`src/rtl/sap_ctrl_pkg.sv`:
```
// rtl/sap_ctrl_pkg.sv - shared types and constants for the SAP-1 clock controller
package sap_ctrl_pkg;

  typedef enum logic [1:0] {
    CTRL_MANUAL = 2'b00,
    CTRL_RUN    = 2'b01,
    CTRL_HALTED = 2'b10
  } ctrl_state_t;

  // Button history starts "pressed" so a button held through reset is not seen as a press.
  localparam logic HIST_RESET_VAL = 1'b1;

endpackage

```
`src/rtl/sap_clock_ctrl_rise_detect.sv`:
```
// rtl/sap_clock_ctrl_rise_detect.sv - rise_detect: 1-bit history register producing a press strobe
module rise_detect
  import sap_ctrl_pkg::*;
#(
  parameter logic RESET_VAL = HIST_RESET_VAL
) (
  input  logic clk,
  input  logic rst_n,
  input  logic d,
  output logic press
);

  logic hist;

  always_ff @(posedge clk or negedge rst_n) begin
    if (!rst_n) begin
      hist <= RESET_VAL;
    end else begin
      hist <= d;
    end
  end

  assign press = d & ~hist;

endmodule

```
`src/rtl/sap_clock_ctrl.sv`:
```
// rtl/sap_clock_ctrl.sv - SAP-1 clock-enable sequencer (MANUAL/RUN/HALTED)
// Optional step auto-repeat is enabled by defining SAP_CLK_STEP_REPEAT_EN.
module sap_clock_ctrl
  import sap_ctrl_pkg::*;
#(
  parameter int DIV_COUNT     = 50_000_000,
  parameter int REPEAT_DELAY  = 25_000_000,
  parameter int REPEAT_PERIOD = 5_000_000
) (
  input  logic clk,
  input  logic rst_n,
  input  logic step_pb,
  input  logic mode_pb,
  input  logic clr_pb,
  input  logic hlt,
  output logic clk_en,
  output logic cpu_clr,
  output logic run_mode,
  output logic halted
);

  localparam int               CNT_W   = $clog2(DIV_COUNT);
  localparam logic [CNT_W-1:0] CNT_MAX = CNT_W'(DIV_COUNT - 1);

  if (DIV_COUNT < 2 || REPEAT_DELAY < 1 || REPEAT_PERIOD < 1) begin : g_param_check
    $error("sap_clock_ctrl: DIV_COUNT must be >= 2 and repeat timings >= 1");
  end

  ctrl_state_t      state, state_nxt;
  logic [CNT_W-1:0] cnt, cnt_nxt;
  logic             clk_en_nxt, cpu_clr_nxt;
  logic             step_press, mode_press, clr_press;
  logic             hlt_mask;
  logic             hlt_act;

`ifdef SAP_CLK_STEP_REPEAT_EN
  localparam int REP_MAX = (REPEAT_DELAY > REPEAT_PERIOD) ? REPEAT_DELAY : REPEAT_PERIOD;
  localparam int REP_W   = $clog2(REP_MAX + 1);
  localparam logic [REP_W-1:0] REP_DELAY_LAST  = REP_W'(REPEAT_DELAY - 1);
  localparam logic [REP_W-1:0] REP_PERIOD_LAST = REP_W'(REPEAT_PERIOD - 1);

  logic             rep_active, rep_active_nxt;
  logic             rep_periodic, rep_periodic_nxt;
  logic [REP_W-1:0] rep_cnt, rep_cnt_nxt;
  logic             rep_due;

  assign rep_due = rep_periodic ? (rep_cnt == REP_PERIOD_LAST) : (rep_cnt == REP_DELAY_LAST);
`endif

  rise_detect #(.RESET_VAL(HIST_RESET_VAL)) u_step_rd (
    .clk(clk), .rst_n(rst_n), .d(step_pb), .press(step_press)
  );
  rise_detect #(.RESET_VAL(HIST_RESET_VAL)) u_mode_rd (
    .clk(clk), .rst_n(rst_n), .d(mode_pb), .press(mode_press)
  );
  rise_detect #(.RESET_VAL(HIST_RESET_VAL)) u_clr_rd (
    .clk(clk), .rst_n(rst_n), .d(clr_pb), .press(clr_press)
  );

  // hlt is masked for one edge after a clear so the CPU has time to drop it.
  assign hlt_act = hlt & ~hlt_mask;

  always_ff @(posedge clk or negedge rst_n) begin
    if (!rst_n) begin
      state    <= CTRL_MANUAL;
      cnt      <= '0;
      clk_en   <= 1'b0;
      cpu_clr  <= 1'b0;
      run_mode <= 1'b0;
      halted   <= 1'b0;
      hlt_mask <= 1'b0;
    end else begin
      state    <= state_nxt;
      cnt      <= cnt_nxt;
      clk_en   <= clk_en_nxt;
      cpu_clr  <= cpu_clr_nxt;
      run_mode <= (state_nxt == CTRL_RUN);
      halted   <= (state_nxt == CTRL_HALTED);
      hlt_mask <= clr_press;
    end
  end

`ifdef SAP_CLK_STEP_REPEAT_EN
  always_ff @(posedge clk or negedge rst_n) begin
    if (!rst_n) begin
      rep_active   <= 1'b0;
      rep_periodic <= 1'b0;
      rep_cnt      <= '0;
    end else begin
      rep_active   <= rep_active_nxt;
      rep_periodic <= rep_periodic_nxt;
      rep_cnt      <= rep_cnt_nxt;
    end
  end
`endif

  always_comb begin
    state_nxt = state;
    if (clr_press) begin
      state_nxt = CTRL_MANUAL;
    end else if (hlt_act && state != CTRL_HALTED) begin
      state_nxt = CTRL_HALTED;
    end else begin
      case (state)
        CTRL_MANUAL: if (mode_press) state_nxt = CTRL_RUN;
        CTRL_RUN:    if (mode_press) state_nxt = CTRL_MANUAL;
        CTRL_HALTED: state_nxt = CTRL_HALTED;
        default:     state_nxt = CTRL_MANUAL;
      endcase
    end
  end

  // Every path that does not explicitly keep counting leaves the counters cleared.
  always_comb begin
    clk_en_nxt  = 1'b0;
    cpu_clr_nxt = 1'b0;
    cnt_nxt     = '0;
`ifdef SAP_CLK_STEP_REPEAT_EN
    rep_active_nxt   = 1'b0;
    rep_periodic_nxt = 1'b0;
    rep_cnt_nxt      = '0;
`endif
    if (clr_press) begin
      cpu_clr_nxt = 1'b1;
    end else if (hlt_act && state != CTRL_HALTED) begin
      clk_en_nxt = 1'b0;
    end else begin
      case (state)
        CTRL_MANUAL: begin
          if (!mode_press) begin
            if (step_press) begin
              clk_en_nxt = 1'b1;
`ifdef SAP_CLK_STEP_REPEAT_EN
              rep_active_nxt = 1'b1;
`endif
            end
`ifdef SAP_CLK_STEP_REPEAT_EN
            else if (rep_active && step_pb) begin
              rep_active_nxt = 1'b1;
              if (rep_due) begin
                clk_en_nxt       = 1'b1;
                rep_periodic_nxt = 1'b1;
              end else begin
                rep_cnt_nxt      = rep_cnt + 1'b1;
                rep_periodic_nxt = rep_periodic;
              end
            end
`endif
          end
        end
        CTRL_RUN: begin
          if (!mode_press) begin
            if (cnt == CNT_MAX) begin
              clk_en_nxt = 1'b1;
            end else begin
              cnt_nxt = cnt + 1'b1;
            end
          end
        end
        default: clk_en_nxt = 1'b0;
      endcase
    end
  end

endmodule

```
`config.mk`:
```
export PLATFORM = asap7
export DESIGN_NAME = sap_clock_ctrl
export DESIGN_NICKNAME = d
export VERILOG_FILES = /design/src/rtl/sap_ctrl_pkg.sv /design/src/rtl/sap_clock_ctrl_rise_detect.sv /design/src/rtl/sap_clock_ctrl.sv
export SDC_FILE = /design/constraint.sdc
export NUM_CORES = 1
export LEC_CHECK = 0
export BUFFER_PORTS_ARGS = -buffer_cell BUFx4_ASAP7_75t_R
export CAP_MARGIN = 20
export CORE_MARGIN = 1
export CORE_UTILIZATION = 48
export CORNER = TC
export CTS_CLUSTER_DIAMETER = 15
export DETAILED_ROUTE_END_ITERATION = 8
export GPL_ROUTABILITY_DRIVEN = 0
export PLACE_DENSITY = 0.74
export SETUP_SLACK_MARGIN = 30.0
export SYNTH_ARGS = -nofsm -noshare
export SYNTH_HDL_FRONTEND = slang
export SYNTH_HIERARCHICAL = 1
export SYNTH_MINIMUM_KEEP_SIZE = 0
export SYNTH_SLANG_ARGS = --single-unit
```
`constraint.sdc`:
```
# times in ps, capacitances in fF
create_clock -name clk -period 758 [get_ports clk]
set_input_delay 151.6 -clock clk [delete_from_list [all_inputs] [get_ports clk]]
set_output_delay 151.6 -clock clk [all_outputs]
set_load 1 [all_outputs]
```
# --- After elaboration in Yosys (flattened, before gate mapping) ---
# Cells that the tools add are included.
word_totals:
  inputBits: 6
  wordCells: 45
  out_inout_bits: 4
  regBits: 36
op_classes:
  n_reduce_logical: 2
  n_mux: 18
  n_addsub: 1
  n_eq_ne: 6
  n_bitwise: 8
ops:
  columns: ["operator", "n"]
  rows:
  - ["26-bit two-way mux", 5]
  - ["26-bit by 1-bit adder with 26-bit output (second input constant)", 1]
  - ["26-bit == test (second input constant)", 1]
  - ["2-bit two-way mux", 4]
  - ["1-bit two-way mux", 7]
  - ["2-bit one-hot mux with 3 select lines", 1]
  - ["1-bit AND", 4]
  - ["2-bit by 1-bit == test with 1-bit output (second input constant)", 2]
  - ["2-bit == test (second input constant)", 2]
  - ["1-bit inverter", 4]
  - ["2-bit logical NOT", 1]
  - ["2-bit inequality test (second input constant)", 1]
  - ["1-bit one-hot mux with 2 select lines", 1]
  - ["1-bit logical AND", 1]

# --- Depth between registers and ports, before layout ---
depth:
  word_depth: 7
  mapped_depth: 6

# --- Cells and area by module ---
# The synthesis kept the hierarchy.
modules_own_cells:
  columns: ["mod", "cells_per_inst", "area_per_inst_um2", "seq_area_each_um2", "instances"]
  rows:
  - ["sap_clock_ctrl", 139, 21.695, 11.372, 1]
  - ["rise_detect", 3, 0.569, 0.379, 3]

# --- Least setup slack after synthesis ---
# Ideal clock, no wire load.
synth_timing:
  path_type: "input-to-reg"
  startpoint: "in hlt"
  endpoint: "reg cnt[15]"
  setup_time_ps: 21.2
  arrival_time_ps: 326.7
  t_required_ps: 736.8
  path_slack_ps: 410.1
  path_stages: 6
  path_cell_list: "AND2x2 > OR4x1 > NOR2x1 > AND2x4 > BUFx2 > AND3x1"
synth_via:
  elab_chain_len: 4
synth_rtl:
  columns: ["item", "line_no", "rtl"]
  rows:
  - ["start, declared", "sap_clock_ctrl.sv:15", "input logic hlt,"]
  - ["1-bit AND", "sap_clock_ctrl.sv:61", "assign hlt_act = hlt & ~hlt_mask;"]
  - ["1-bit logical AND", "sap_clock_ctrl.sv:125", "end else if (hlt_act && state != CTRL_HALTED) begin"]
  - ["26-bit two-way mux", "sap_clock_ctrl.sv:125", null]
  - ["26-bit two-way mux", "sap_clock_ctrl.sv:123", "if (clr_press) begin"]
  - ["via cnt_nxt[15]", "sap_clock_ctrl.sv:30", "logic [CNT_W-1:0] cnt, cnt_nxt;"]
  - ["end signal, assigned", "sap_clock_ctrl.sv:74", "cnt <= cnt_nxt;"]
  - ["end, declared", "sap_clock_ctrl.sv:30", null]
# The timed path passes the listed nets, and every way through them passes these cells.

# --- Worst setup path in the final report ---
layout_timing:
  startpoint: "reg cnt[0]"
  endpoint: "reg cnt[19]"
layout_via:
  elab_chain_len: 6
  word_cells_on_any_way: 7
  cone_classes: "1 x add/sub; 1 x eq/ne; 5 x mux"
layout_rtl:
  columns: ["item", "line_no", "rtl"]
  rows:
  - ["26-bit by 1-bit adder with 26-bit output or 26-bit == test (tied branches)", "sap_clock_ctrl.sv:156, sap_clock_ctrl.sv:153", null]
  - ["26-bit two-way mux *", "sap_clock_ctrl.sv:153", "if (cnt == CNT_MAX) begin"]
  - ["26-bit two-way mux *", "sap_clock_ctrl.sv:152", "if (!mode_press) begin"]
  - ["26-bit two-way mux *", "sap_clock_ctrl.sv:128", "case (state)"]
  - ["26-bit two-way mux *", "sap_clock_ctrl.sv:125", null]
  - ["26-bit two-way mux *", "sap_clock_ctrl.sv:123", null]
  - ["via cnt_nxt[19]", "sap_clock_ctrl.sv:30", null]
# The timed path passes the listed nets; every way through them passes the cells marked *.

==> run_results.csv <==
group,metric,value,unit
setup_path,timing.critical_path.to_type,"flop",
cts,worst_setup_hold_path_clk_slew,31,ps
yosys,synth_ff_type,"DFFASRHQNx1_ASAP7_75t_R",
floorplanning,dieArea,80.7,um^2
timing,hold_violations,0,
cts,cts-root-to-sink-buffers,2,
timing,maxSlewHeadroom,74.1,%
cts,cts_made_buffers,5,
timing,share_of_the_cycle_needed_by_the_critical_path_after_routing,47.9,%
timing,layout_min_cycle_time,363,ps
yosys,ys_top_cells_by_area,"DFFASRHQNx1_ASAP7_75t_R (53%), AND3x1_ASAP7_75t_R (7.5%), NAND2x1_ASAP7_75t_R (6.0%), OR3x1_ASAP7_75t_R (4.9%), OR4x1_ASAP7_75t_R (3.9%)",
setup_path,worst_path_largest_cell_delay,81,ps
drt,wl_m3,184,um
placement,hpwl_detailed,262,um
setup_path,cp_max_fo,11,
setup_path,path_class,"flop to flop",
setup_path,worstPathRequired,791,ps
cts,cts_post_setup_buffers_inserted,0,
power_and_ir_drop,cellPowerDensity,2450,nW/um^2
timing,hold_slack,65.6,ps
cts,tritoncts,"built",
yosys,synth.top_cells.by_count,"DFFASRHQNx1_ASAP7_75t_R (33), AND3x1_ASAP7_75t_R (20), NAND2x1_ASAP7_75t_R (16), OR3x1_ASAP7_75t_R (13), OR4x1_ASAP7_75t_R (9)",
timing,highest_clock_rate,2.75,GHz
cts,cts-resized-gates,0,
global_route,grt_first_pass_wirelength,597,um
yosys,share_of_synthesized_flip_flops_with_an_asynchronous_set_or_reset,100,%
global_route,grt_remaining_overflow,0,
drt,m4RoutedLength,31,um
power_and_ir_drop,power.leakage,0.0170,uW
floorplanning,floorplan.io_pins,10,
cts,clk_root_buffer_cell,"BUFx2_ASAP7_75t_R",
drt,routedWlPerCell,1.49,um
global_route,globalRouteTotalUtil,5.92,%
yosys,synth_compound_gate_area_share,7.04,%
yosys,ys_ff_latch,33,
flow_run,number_of_max_cap_violations,0,
setup_path,cp_data_arrival_time,396,ps
drt,detailedRoute.firstIterationViolations,19,
global_route,first_global_vias,1386,
timing,finalSetupViolCount,0,
drt,post_drt_via_cell_ratio,6.26,
drt,m2_length,132,um
finish,antenna_cells_inserted,0,
hold_path,worst_hold_path_type,"flop to flop",
floorplanning,die_h,8.98,um
drt,via_count,1502,
power_and_ir_drop,worst_ir_drop_vdd,0.591,mV
drt,drtAntennaViolNets,0,
timing,worst_pin_slew,82.9,ps
drt,firstDrtPassIters,2,
yosys,synth-simple-area-share,32.9,%
timing,fin_worst_skew,5.50,ps
cts,post_cts_hold_buffer_count,0,
setup_path,cp.buffers_inverters,0,
yosys,yosys.cell_count.top_type,"DFFASRHQNx1_ASAP7_75t_R",
drt,wirelength,357,um
placement,portBuffers,9,
floorplanning,start_util,50.2,%
yosys,synthesis.area,23.4,um^2
status,outcome,"completed",
timing,rsz0062_at_grt,"no",
yosys,post_synth_num_cell_types,25,
cts,clkLatencyLatePin,51,ps
yosys,synthXorXnorAreaFrac,2.74,%
yosys,synth_top_cell_by_area,"DFFASRHQNx1_ASAP7_75t_R",
setup_path,timing.critical_path.max_delay_family,"simple AND/OR/NAND/NOR gates",
setup_path,crit_path_start_kind,"flop",
yosys,synthDominantCellAreaShare,53.5,%
cts,htree_num_levels,2,
floorplanning,chipWidth,8.98,um
timing,final.setup.tns,0,ps
setup_path,timing.critical_path.slowest_stage_cell,"DFFASRHQNx1_ASAP7_75t_R",
floorplanning,placeableCoreArea,46.7,um^2
yosys,largest_family_of_logic_cells_by_synthesized_area,"simple AND/OR/NAND/NOR gates",
timing,report.final.slew_viol_count,0,
cts,clock_sink_count,33,
yosys,synth-adder-area-share,0,%
finish,design.final.nets,195,
drt,drcViolationCount,0,
yosys,synth_area_per_cell,0.158,um^2
yosys,syn_inst,148,
floorplanning,number_of_rows_in_the_core_area,25,
finish,fraction_of_layout_cells_with_a_size_suffix_above_1,21.6,%
finish,area_delta_synth_final,16.9,%
yosys,yosys_warn_count,35,
yosys,synth_sequential_area_ratio,53.5,%
global_route,grt_start_max_net_pins,34,
setup_path,path_cells,"OR5x1 -> OR3x1 -> OR4x1 -> NOR3x1 -> OA211x2",
-- metal layers --
metal	up-vias	share of wire, %	GRT usage, %
M2	851	37	12.7
M5	0	2.2	2.03
M6	0	0	0
M7	-	0	0
M3	82	52	11.8
M1	558	-	-
M4	11	8.7	2.41
-- layout make-up --
type                       instances  area (um^2)
tie                               33         1.44
tap                               50         1.46
inverter                           8        0.350
sequential                        33         12.5
timing repair buffer               9        0.919
clock buffer                       7        0.612
clock inverter                     1       0.0729
multi-input combinational         99         9.99
fill                             248         19.3
-- logic make-up (layout without fill, tap and decap cells) --
family	after synthesis	count (layout)
AOI/OAI and AO/OA	14	14
xor gates and xnor gates	4	4
DFF	33	33
other	4	33
and+or+nand+nor	81	81
buffers and inverters	12	25
-- cell usage in the layout (no fill, tap or decap), drive strengths merged --
cell type  instances
NAND2             16
AO21               1
OR4               10
BUF               16
DFFASRHQN         33
OR5                2
XOR2               4
OR2                7
OAI21              7
OA211              4
OR3               13
OA21               1
TIEHI             33
NOR3               1
NOR2               3
INV                9
AOI211             1
AND4               1
AND2               7
NAND3              1
AND3              20
-- state kept, by name, indices dropped and copies added, names as in the netlist --
name            cells
clk_en              1
cnt                26
cpu_clr             1
halted              1
run_mode            1
u_clr_rd/hist       1
u_mode_rd/hist      1
u_step_rd/hist      1
-- stage by stage --
step	util, %	total power, uW	worst slack (ps)	area, um^2	cells
3_3_place_gp	57.2	38.1	390	26.7	232
4_1_cts	58.6	67.4	396	27.4	240
5_1_grt	58.6	69.2	388	27.4	240
2_1_floorplan	-	35.6	410	24.7	177
3_5_place_dp	57.2	38.2	386	26.7	232
6_report	58.6	66.9	395	27.4	240
-- worst paths after layout --
check | from | to | slack, ps | cells after the start
hold reg to reg | u_clr_rd/hist$_DFF_PN1_ | cpu_clr$_DFF_PN0_ | 66 | 1
min in group asynchronous | rst_n | cnt[0]$_DFF_PN0_ | 108 | 1
setup / recovery | cnt[0]$_DFF_PN0_ | cnt[19]$_DFF_PN0_ | 395 | 5
hold / removal | u_clr_rd/hist$_DFF_PN1_ | cpu_clr$_DFF_PN0_ | 66 | 1
setup reg to reg | cnt[0]$_DFF_PN0_ | cnt[19]$_DFF_PN0_ | 395 | 5
max in group asynchronous | rst_n | u_clr_rd/hist$_DFF_PN1_ | 600 | 1
-- where the power goes --
part / internal, uW / switching (uW) / leakage [uW]
clock network: 12.9 / 16.8 / 0.000725
registers: 30.2 / 0.440 / 0.00481
logic: 2.75 / 3.79 / 0.0115
total: 45.9 / 21.1 / 0.0170
Power figures use the tool's default switching activity.
